[config.mk]
export PLATFORM = ihp-sg13g2
export DESIGN_NAME = if_fetch_stage
export DESIGN_NICKNAME = d
export VERILOG_FILES = /design/src/rtl/if_fetch_stage.sv
export SDC_FILE = /design/constraint.sdc
export NUM_CORES = 1
export LEC_CHECK = 0
export BUFFER_PORTS_ARGS = -buffer_cell sg13g2_buf_2
export CAP_MARGIN = 20
export CORE_ASPECT_RATIO = 0.7
export CORE_UTILIZATION = 57
export DETAILED_ROUTE_END_ITERATION = 10
export GPL_ROUTABILITY_DRIVEN = 0
export PLACE_DENSITY = 0.86
export SLEW_MARGIN = 10
export SYNTH_ARGS = -nofsm -noshare
export SYNTH_HDL_FRONTEND = slang
export SYNTH_SLANG_ARGS = --single-unit
export TNS_END_PERCENT = 50
[constraint.sdc]
create_clock -name clk_50 -period 2.05 [get_ports clk_50]
set_input_delay 0.615 -clock clk_50 [delete_from_list [all_inputs] [get_ports clk_50]]
set_output_delay 0.615 -clock clk_50 [all_outputs]
set_load 0.01 [all_outputs]
[src/rtl/if_fetch_stage.sv]
// Instruction fetch stage: PC register, in-order credit-limited requests to a
// variable-latency imem, prefetch FIFO and the IF/ID pipeline register.
module if_fetch_stage #(
    parameter logic [31:0] RESET_PC  = 32'h0000_0000,
    parameter logic [31:0] NOP_INST  = 32'h0000_0013,
    parameter int          BUF_DEPTH = 2
) (
    input  logic        clk_50,
    input  logic        rst_i,
    input  logic        stall,
    input  logic        flush,
    input  logic [31:0] redirect_pc,
    output logic        imem_req,
    output logic [31:0] imem_addr,
    input  logic        imem_ready,
    input  logic        imem_rvalid,
    input  logic [31:0] imem_rdata,
    output logic [31:0] INST,
    output logic [31:0] PC_ID,
    output logic        inst_valid
);
    localparam int PW = (BUF_DEPTH > 2) ? 2 : 1;
    localparam int CW = PW + 1;

    typedef enum logic {RUN, DRAIN} state_t;

    state_t        state_q, state_d;
    logic [31:0]   pc_q, pc_d;
    logic [31:0]   tag_q [BUF_DEPTH];
    logic [31:0]   tag_d [BUF_DEPTH];
    logic [PW-1:0] tag_rd_q, tag_rd_d, tag_wr_q, tag_wr_d;
    logic [31:0]   buf_inst_q [BUF_DEPTH];
    logic [31:0]   buf_inst_d [BUF_DEPTH];
    logic [31:0]   buf_pc_q [BUF_DEPTH];
    logic [31:0]   buf_pc_d [BUF_DEPTH];
    logic [PW-1:0] buf_rd_q, buf_rd_d, buf_wr_q, buf_wr_d;
    logic [CW-1:0] buf_cnt_q, buf_cnt_d, live_q, live_d, disc_q, disc_d;
    logic [31:0]   inst_q, inst_d, pc_id_q, pc_id_d;
    logic          valid_q, valid_d;

    logic [CW+1:0] used;
    logic          hs, rsp_live, rsp_drop, load, pop, bypass, push;

    always_comb begin
        used      = (CW+2)'(live_q) + (CW+2)'(disc_q) + (CW+2)'(buf_cnt_q);
        imem_req  = !rst_i && !flush && (used < (CW+2)'(BUF_DEPTH));
        imem_addr = pc_q;
        hs        = imem_req && imem_ready;
        rsp_drop  = imem_rvalid && (state_q == DRAIN);
        rsp_live  = imem_rvalid && (state_q == RUN);
        load      = !stall && !flush;
        pop       = load && (buf_cnt_q != '0);
        bypass    = load && (buf_cnt_q == '0) && rsp_live;
        push      = rsp_live && !flush && !bypass;
    end

    always_comb begin
        pc_d       = pc_q;
        tag_d      = tag_q;
        tag_rd_d   = tag_rd_q;
        tag_wr_d   = tag_wr_q;
        buf_inst_d = buf_inst_q;
        buf_pc_d   = buf_pc_q;
        buf_rd_d   = buf_rd_q;
        buf_wr_d   = buf_wr_q;
        buf_cnt_d  = buf_cnt_q;
        live_d     = live_q;
        disc_d     = disc_q;
        inst_d     = inst_q;
        pc_id_d    = pc_id_q;
        valid_d    = valid_q;

        if (hs) begin
            pc_d              = pc_q + 32'd4;
            tag_d[tag_wr_q]   = pc_q;
            tag_wr_d          = tag_wr_q + PW'(1);
        end
        if (rsp_live) tag_rd_d = tag_rd_q + PW'(1);
        live_d = live_q + CW'(hs) - CW'(rsp_live);
        disc_d = disc_q - CW'(rsp_drop);

        if (push) begin
            buf_inst_d[buf_wr_q] = imem_rdata;
            buf_pc_d[buf_wr_q]   = tag_q[tag_rd_q];
            buf_wr_d             = buf_wr_q + PW'(1);
        end
        if (pop) buf_rd_d = buf_rd_q + PW'(1);
        buf_cnt_d = buf_cnt_q + CW'(push) - CW'(pop);

        if (pop) begin
            inst_d  = buf_inst_q[buf_rd_q];
            pc_id_d = buf_pc_q[buf_rd_q];
            valid_d = 1'b1;
        end else if (bypass) begin
            inst_d  = imem_rdata;
            pc_id_d = tag_q[tag_rd_q];
            valid_d = 1'b1;
        end else if (load) begin
            inst_d  = NOP_INST;
            valid_d = 1'b0;
        end

        // Any rvalid this edge consumes one unit of either discard or live credit.
        if (flush) begin
            pc_d      = redirect_pc & ~32'h3;
            tag_rd_d  = '0;
            tag_wr_d  = '0;
            buf_rd_d  = '0;
            buf_wr_d  = '0;
            buf_cnt_d = '0;
            live_d    = '0;
            disc_d    = disc_q + live_q - CW'(imem_rvalid);
            inst_d    = NOP_INST;
            valid_d   = 1'b0;
        end

        state_d = (disc_d != '0) ? DRAIN : RUN;
    end

    always_ff @(posedge clk_50) begin
        if (rst_i) begin
            state_q   <= RUN;
            pc_q      <= RESET_PC;
            tag_rd_q  <= '0;
            tag_wr_q  <= '0;
            buf_rd_q  <= '0;
            buf_wr_q  <= '0;
            buf_cnt_q <= '0;
            live_q    <= '0;
            disc_q    <= '0;
            inst_q    <= NOP_INST;
            pc_id_q   <= '0;
            valid_q   <= 1'b0;
        end else begin
            state_q    <= state_d;
            pc_q       <= pc_d;
            tag_q      <= tag_d;
            tag_rd_q   <= tag_rd_d;
            tag_wr_q   <= tag_wr_d;
            buf_inst_q <= buf_inst_d;
            buf_pc_q   <= buf_pc_d;
            buf_rd_q   <= buf_rd_d;
            buf_wr_q   <= buf_wr_d;
            buf_cnt_q  <= buf_cnt_d;
            live_q     <= live_d;
            disc_q     <= disc_d;
            inst_q     <= inst_d;
            pc_id_q    <= pc_id_d;
            valid_q    <= valid_d;
        end
    end

    assign INST       = inst_q;
    assign PC_ID      = pc_id_q;
    assign inst_valid = valid_q;
endmodule

==> metrics.txt, run 1 <==
Clock Skew=13.0 ps; top-count cell post-synth=dfrbpq_1; nets@finish=1,892; Hold Path Class=flip-flop to flip-flop; DP HPWL=39,300 um; vias in the first global route=11,130; GRT Residual Overflow=0; Synth Cell Area=0.0252 sq mm; Metal4 wire len=1910 um; TritonRoute pass-1 iters=4; Clock Path Buffers=3; Most Frequent Cell on Critical Path=buf_2; maxcap violations=0; hold buffers post-CTS=0; latest clock arrival within the worst-skew pair=310 ps; Fin Hold WS=285 ps; DR WL Metal3=22,000 um; setup TNS=0 ps; DRT antenna net count=0; core area=0.0437 sq mm; initial antenna violation count=0; # fillers=1,888; Fin. Hold Viols=0; DR WL/cell=27.8 um; cell count after synthesis=1,288; CP arrival=1280 ps; die height=211 um; first-pass GRT wire length=77,900 um; Metal2 wire length=26,700 um; Post-synth top cells=dfrbpq_1 (288), mux2_1 (189), nor2_1 (120); row count=46; Starting Density=57.8%; Post-Syn Area per Cell=19.6 sq um; largest cells by area after synthesis=dfrbpq_1 (56%), mux2_1 (14%), a221oi_1 (4.0%), nor2_1 (3.4%), a21oi_1 (3.3%); largest net degree at the start of global routing=9; Distinct cells, synth=36; I/O pin count=168; Worst path max stage delay=200 ps; Synth warnings=1; Cell Area, Placed=0.0290 sq mm; design area=0.0310 sq mm; Post-Route WL=50,700 um; DIE AREA=0.0605 sq mm; layout overhead on the synthesized area=22.8%; worst-path fanout max=5; htree depth=3; CP startpoint kind=input pin; outcome=completed; clock-pin slew of the registers on the worst-case setup and hold paths=20 ps; antenna fix cells=0; leakage power=1000 nW; RSZ-0062 raised after global routing=no; max-fanout violation count=0; period utilization=92.2%; Via Count=10,860; Port Buffers=161; Iter 0 DRT Violations=516; clock sink count=288; CP Cell Sequence=buf_2 -> buf_1 -> nor2_1 -> and4_1 -> buf_2; Crit. End Element=primary output; Critical-path top delay cell=and4_1; Die X=287 um; CTS tree=built; maximum vdd drop=24.5 mV; drc violations=0; Power Density=521 mW/mm^2; postcts setup bufs=0; fin crit period=1890 ps; Post-synth top flop=dfrbpq_1; Resize count post-CTS=0; worst slew pin tran=422 ps; CTS buffer count=45; CP Class=input pin to primary output; Worst Path Required=1430 ps; max-slew violations=0; fmax=529 MHz; sequential-to-total area share from yosys stat=55.9%; leading area contributor after synthesis=dfrbpq_1; Via-to-Cell Ratio=5.95; # setup viols final=0; gr usage total=10.8%; Worst slew margin=83.2%; tap cells=0; Yosys top cell area share=55.9%; top cell family by delay on the critical path=simple AND/OR/NAND/NOR gates; CTS Root Cell=buf_8; #FFs+latches synth=288; worst path bufs/invs=3; share of layout cells above drive strength 1=13.3%
-- path summary, 6_finish.rpt --
| kind | from | end | slack (ps) | depth (start not counted) |
|---|---|---|---|---|
| hold reg to reg | buf_pc_q[30] | buf_pc_q[30] | 280 | 2 |
| hold / removal | buf_pc_q[30] | buf_pc_q[30] | 280 | 2 |
| setup reg to reg | imem_addr[4] | imem_addr[18] | 260 | 5 |
| setup / recovery | flush | imem_req | 160 | 5 |
-- registers in the layout (all words and copies together) (netlist names) --
register / count
buf_inst_q: 64
buf_pc_q: 60
tag_q: 60
INST: 32
PC_ID: 30
imem_addr: 30
buf_cnt_q: 2
disc_q: 2
live_q: 2
buf_rd_q: 1
buf_wr_q: 1
inst_valid: 1
state_q: 1
tag_rd_q: 1
tag_wr_q: 1
-- tightest hold or removal path, stage by stage (launching register included) --
cell,delay [ps]
dfrbpq_1,170
nand2_1,40
o21ai_1,40
-- cells by family after synthesis --
logic type             after synthesis  synth area share, %
AO/OA/AOI/OAI                      224                 9.61
multiplexers                       189                 13.6
other                                2               0.0575
AND/OR/NAND/NOR                    423                 14.8
XOR/XNOR                            16                0.920
buffers and inverters              146                 5.13
flip-flops                         288                 55.9
-- power by group --
part / internal (mW) / total (mW) / switching [mW]
clock: 3.15 / 4.78 / 1.63
combinational: 1.01 / 1.93 / 0.924
sequential: 9.04 / 9.44 / 0.400
-- metrics by stage --
step                      std cells  utilization, %  setup WS, ps  power [mW]
final                          1824            71.0           159        16.1
after global placement         1775            66.4          94.4        11.3
after CTS                      1824            71.0           174        16.2
after detailed placement       1775            66.4          36.4        11.4
after global routing           1824            71.0           122        16.6
after floorplan                1578               -           316        10.8
-- cell usage in the layout (no fill, tap or decap), drive strengths merged, types with 57 or more instances in the layout --
| cell | Yosys | layout |
|---|---|---|
| a221oi | 70 | 70 |
| buf | 131 | 377 |
| nor3 | 83 | 83 |
| tiehi | 1 | 288 |
| nor2b | 65 | 65 |
| a21oi | 91 | 91 |
| o21ai | 57 | 57 |
| mux2 | 189 | 189 |
| nor2 | 121 | 121 |
| dfrbpq | 288 | 288 |
-- layer usage --
layer | share of wire (%) | GRT usage, %
Metal2 | 53 | 26.5
Metal4 | 3.8 | 0.502
Metal5 | 0 | 0
Metal3 | 43 | 17.2
-- cell type report --
type                       count  area (sq um)  area share [%]
clock buffer                  49          2030            6.54
inverter                      15          81.6           0.263
multi-input combinational    852          9830            31.7
sequential                   288         14100            45.5
tie                          292          2120            6.84
timing repair buffer         328          2830            9.12
Note: power is estimated with default switching activity, not from simulation.
==> run 2, diff against run 1 <==
Settings changed: CTS_BUF_LIST set to sg13g2_buf_2.
==> run 2 against run 1 <==
Effect of this change:
- the flow now finishes with violations (max-fanout violations)
- highest routed layer is now Metal5
- wire length decreased by 0.44%
- setup slack improved by 36 ps
- core utilization decreased by 2.7 points
- sequential power decreased by 0.8%
- fmax increased by 1.9%
- hold slack improved by 6.9 ps
- cell count increased by 3.0%
- sequential share of layout area increased by 1.8 points
- via count increased by 1.1%
- first-iteration DRC count increased by 13%
- power decreased by 17%
- register-to-register slack improved by 30 ps
==> metrics.txt, run 2 (synthesis results as in run 1) <==
Post-Route WL=50,500 um; Clk pwr share=16.1%; Iter 0 DRT Violations=584; htree depth=4; DP HPWL=39,300 um; Crit. End Element=primary output; max-fanout violation count=1; latest clock arrival within the worst-skew pair=480 ps; Port Buffers=161; grt Metal2 use=26.1%; Cell Area, Placed=0.0290 sq mm; antenna fix cells=0; setup TNS=0 ps; Seq pwr share=69.6%; Net Switching=2.66 mW; postcts setup bufs=0; Via Count=10,984; maximum vdd drop=6.78 mV; drc violations=0; hold buffers post-CTS=0; initial antenna violation count=1; max-slew violations=0; # setup viols final=0; Power Density=451 mW/mm^2; TritonRoute pass-1 iters=4; core area=0.0437 sq mm; CP arrival=1240 ps; I/O pin count=168; Hold Path Class=flip-flop to flip-flop; DR WL/cell=26.8 um; CTS buffer count=80; die height=211 um; CP startpoint kind=flip-flop; fin crit period=1850 ps; share of layout cells above drive strength 1=14.6%; GRT Residual Overflow=0; Gate power share=14.3%; Metal4 global-route usage=0.488%; leakage power=1020 nW; RSZ-0062 raised after global routing=no; Metal3 Use GR=17.4%; CTS Root Cell=buf_2; failing checks=max-fanout violations; CP Class=flip-flop to primary output; Starting Density=57.8%; Clock Skew=32.5 ps; fmax=539 MHz; gr usage total=10.8%; Sw Share=19.8%; Largest Register=buf_inst_q; Fin. Hold Viols=0; global route hottest layer=Metal2; Int Power=10.8 mW; Die X=287 um; DIE AREA=0.0605 sq mm; largest net degree at the start of global routing=17; Worst Path Required=1430 ps; worst-path fanout max=6; Final Power=13.4 mW; period utilization=90.5%; worst slew pin tran=454 ps; layout overhead on the synthesized area=18.1%; row count=46; first-pass GRT wire length=77,600 um; Largest register FFs=64; Clock Path Buffers=3; vias in the first global route=11,201; Worst slew margin=81.9%; design area=0.0298 sq mm; tap cells=0; most frequent cells in the layout=dfrbpq_1 (288), tiehi (288), buf_2 (258); biggest regs=buf_inst_q x64, buf_pc_q x60, tag_q x60; Resize count post-CTS=0; DRT antenna net count=0; outcome=finished with violations; maxcap violations=0; Via-to-Cell Ratio=5.85; CTS tree=built; clock-pin slew of the registers on the worst-case setup and hold paths=60 ps; clock sink count=288; nets@finish=1,927
-- run 2: critical path, cell delays in order (launching register included) --
cell	delay [ps]
dfrbpq_1	230
buf_1	130
nor3_1	110
and4_1	180
buf_2	100
-- run 2: final cells by class --
| class | count | area, sq um |
|---|---|---|
| tie cells | 292 | 2120 |
| fillers | 2027 | 13800 |
| clock buffers | 81 | 735 |
| repair buffers | 328 | 2830 |
| multi-input cells | 852 | 9830 |
| flip-flops and latches | 288 | 14100 |
| inverters | 15 | 81.6 |
| clock inverters | 23 | 125 |
-- run 2: power groups by stage --
stage | combinational (mW) | clock, mW | sequential (mW)
floorplan | 1.44 | 0 | 9.35
global placement | 1.82 | 0 | 9.44
detailed placement | 1.89 | 0 | 9.49
CTS | 1.91 | 2.17 | 9.36
global route | 2.12 | 2.42 | 9.42
finish | 1.92 | 2.16 | 9.36
-- run 2: per-layer routing --
metal   routed length (um)  share of wire, %  vias up
Metal5                  17             0.034        -
Metal4                1800               3.6        4
Metal3               22200                44      269
Metal2               26400                52     5045
Metal1                   -                 -     5666
-- run 2: stage by stage --
| step | instances | utilization (%) | setup WS [ps] | hold slack [ps] |
|---|---|---|---|---|
| 4_1_cts | 1879 | 68.3 | 172 | 294 |
| 3_5_place_dp | 1775 | 66.4 | 36.4 | 277 |
| 5_1_grt | 1879 | 68.3 | 57.0 | 250 |
| 6_report | 1879 | 68.3 | 195 | 292 |
| 2_1_floorplan | 1578 | - | 316 | 263 |
| 3_3_place_gp | 1775 | 66.4 | 94.4 | 271 |
-- run 2: path summary, 6_finish.rpt --
kind	start	end	slack, ps	cells after the start
max	buf_cnt_q[1]	imem_req	200	4
min	buf_pc_q[30]	buf_pc_q[30]	290	2
max reg2reg	imem_addr[4]	imem_addr[18]	290	5
min reg2reg	buf_pc_q[30]	buf_pc_q[30]	290	2
==> run 3, diff against run 2 <==
--- a/config.mk
+++ b/config.mk
@@ -15,2 +15,3 @@
 export PLACE_DENSITY = 0.86
+export REMOVE_ABC_BUFFERS = 1
 export SLEW_MARGIN = 10
==> constraint.sdc (replaced) <==
create_clock -name clk_50 -period 2.05 [get_ports clk_50]
set_input_delay 0.1025 -clock clk_50 [delete_from_list [all_inputs] [get_ports clk_50]]
set_output_delay 0.1025 -clock clk_50 [all_outputs]
set_load 0.01 [all_outputs]
==> run 3 against run 2 <==
Effect of this change:
- the flow still finishes with violations (max-fanout violations)
- combinational power up 3%
- clock power up 3%
- sequential power about the same
- largest power group unchanged
==> metrics.txt, run 3 (synthesis results as in run 1) <==
CP Class=flip-flop to flip-flop; gr usage total=11.3%; # setup viols final=0; failing checks=max-fanout violations; DIE AREA=0.0605 sq mm; maxcap violations=0; Clock Path Buffers=3; Register Area=0.0141 sq mm; Resize count post-CTS=0; CP arrival=2210 ps; RSZ-0062 raised after global routing=no; leakage power=984 nW; Worst Path Required=2430 ps; drc violations=0; die height=211 um; CTS Root Cell=buf_2; biggest regs=buf_inst_q x64, buf_pc_q x60, tag_q x60; vias in the first global route=11,743; Final Power=13.6 mW; Iter 0 DRT Violations=707; CTS tree=built; Worst slew margin=83.0%; most frequent cells in the layout=dfrbpq_1 (288), tiehi (288), buf_2 (256); initial antenna violation count=0; Hold Path Class=input pin to flip-flop; # fillers=1,970; DR WL/cell=27.3 um; Via-to-Cell Ratio=5.73; Crit. End Element=flip-flop; GRT Residual Overflow=0; worst slew pin tran=426 ps; Starting Density=57.8%; Port Buffers=161; fin crit period=1830 ps; Hold Crit Depth=4; Largest register FFs=64; CP Cell Sequence=buf_1 -> nor4_2 -> buf_1 -> buf_1 -> nand4_1 -> mux2_1 -> nor3_2 -> dlygate4sd3_1; Fin. Hold Viols=0; TritonRoute pass-1 iters=4; largest net degree at the start of global routing=17; clock-pin slew of the registers on the worst-case setup and hold paths=60 ps; DRT antenna net count=0; Layout Cells excl Fill=1,941; outcome=finished with violations; nets@finish=1,982; htree depth=4; period utilization=89.4%; setup TNS=0 ps; Via Count=11,121; layout overhead on the synthesized area=21.8%; CP startpoint kind=flip-flop; worst-path fanout max=8; Clock Skew=38.5 ps; CTS buffer count=81; DP HPWL=39,900 um; antenna fix cells=0; Levels on crit path=8; placed insts=1,760; Fin Hold WS=59.9 ps; Largest Register=buf_inst_q; Post-Route WL=52,900 um; I/O pin count=168; Power Density=441 mW/mm^2; worst path bufs/invs=4; Worst R2R Path Depth=8; Die X=287 um; Critical-path top delay cell=dlygate4sd3_1; clock sink count=288; multi-input combinational cell area=0.00983 sq mm; max-fanout violation count=1; latest clock arrival within the worst-skew pair=490 ps; maximum vdd drop=6.72 mV; Worst path max stage delay=380 ps; fmax=546 MHz; share of layout cells above drive strength 1=13.8%; first-pass GRT wire length=81,800 um; top cell family by delay on the critical path=buffers and inverters; row count=46; core area=0.0437 sq mm; tap cells=0; Most Frequent Cell on Critical Path=buf_1; max-slew violations=0
-- run 3: changes by cell type in the layout (fill, tap and decap cells not counted), sizes merged --
cell         change
dlygate4sd3     +66
buf             -12
inv              +8
-- run 3: worst min-delay path, cell delays in order --
cell and delay (ps):
buf_2 100, buf_1 160, a21oi_1 90, nor4_1 40
-- run 3: area by class of cell --
cell class	count	share of cell area, %
multi-input combinational	852	32.0
inverter	15	0.265
tie	292	6.89
timing repair buffer	382	12.0
clock inverter	31	0.584
sequential	288	45.9
clock buffer	81	2.39
-- run 3: repair_timing --
action                                  4_1_cts  5_1_grt
endpoints found under the setup margin        0        1
setup buffers                                 0        3
hold buffers                                 65        1
endpoints found under the hold margin       131        1
-- run 3: path summary, 6_finish.rpt --
path,startpoint,endpoint,slack [ps]
worst min register to register,buf_pc_q[3],buf_pc_q[3],290
worst max-delay path,buf_cnt_q[1],imem_addr[16],220
worst max register to register,buf_cnt_q[1],imem_addr[16],220
worst min-delay path,stall,buf_cnt_q[1],60
-- run 3: routing by layer --
metal	wire length (um)	global-route usage [%]	share of wire [%]
Metal2	28300	27.8	53
Metal3	22900	18.2	43
Metal4	1680	0.170	3.2
Metal5	0	0	0
-- run 3: power by group --
| group | total (mW) | internal [mW] | switching (mW) |
|---|---|---|---|
| logic | 1.97 | 1.06 | 0.917 |
| clock network | 2.23 | 0.828 | 1.40 |
| registers | 9.36 | 8.97 | 0.399 |
-- run 3: per-stage QoR --
step | instance area [sq um] | util, % | setup slack (ps)
detailed placement | 28700 | 65.8 | 276
CTS | 30700 | 70.4 | 72.9
global placement | 28700 | 65.8 | 368
finish | 30800 | 70.5 | 218
floorplan | 26100 | - | -3470
global route | 30800 | 70.5 | 111
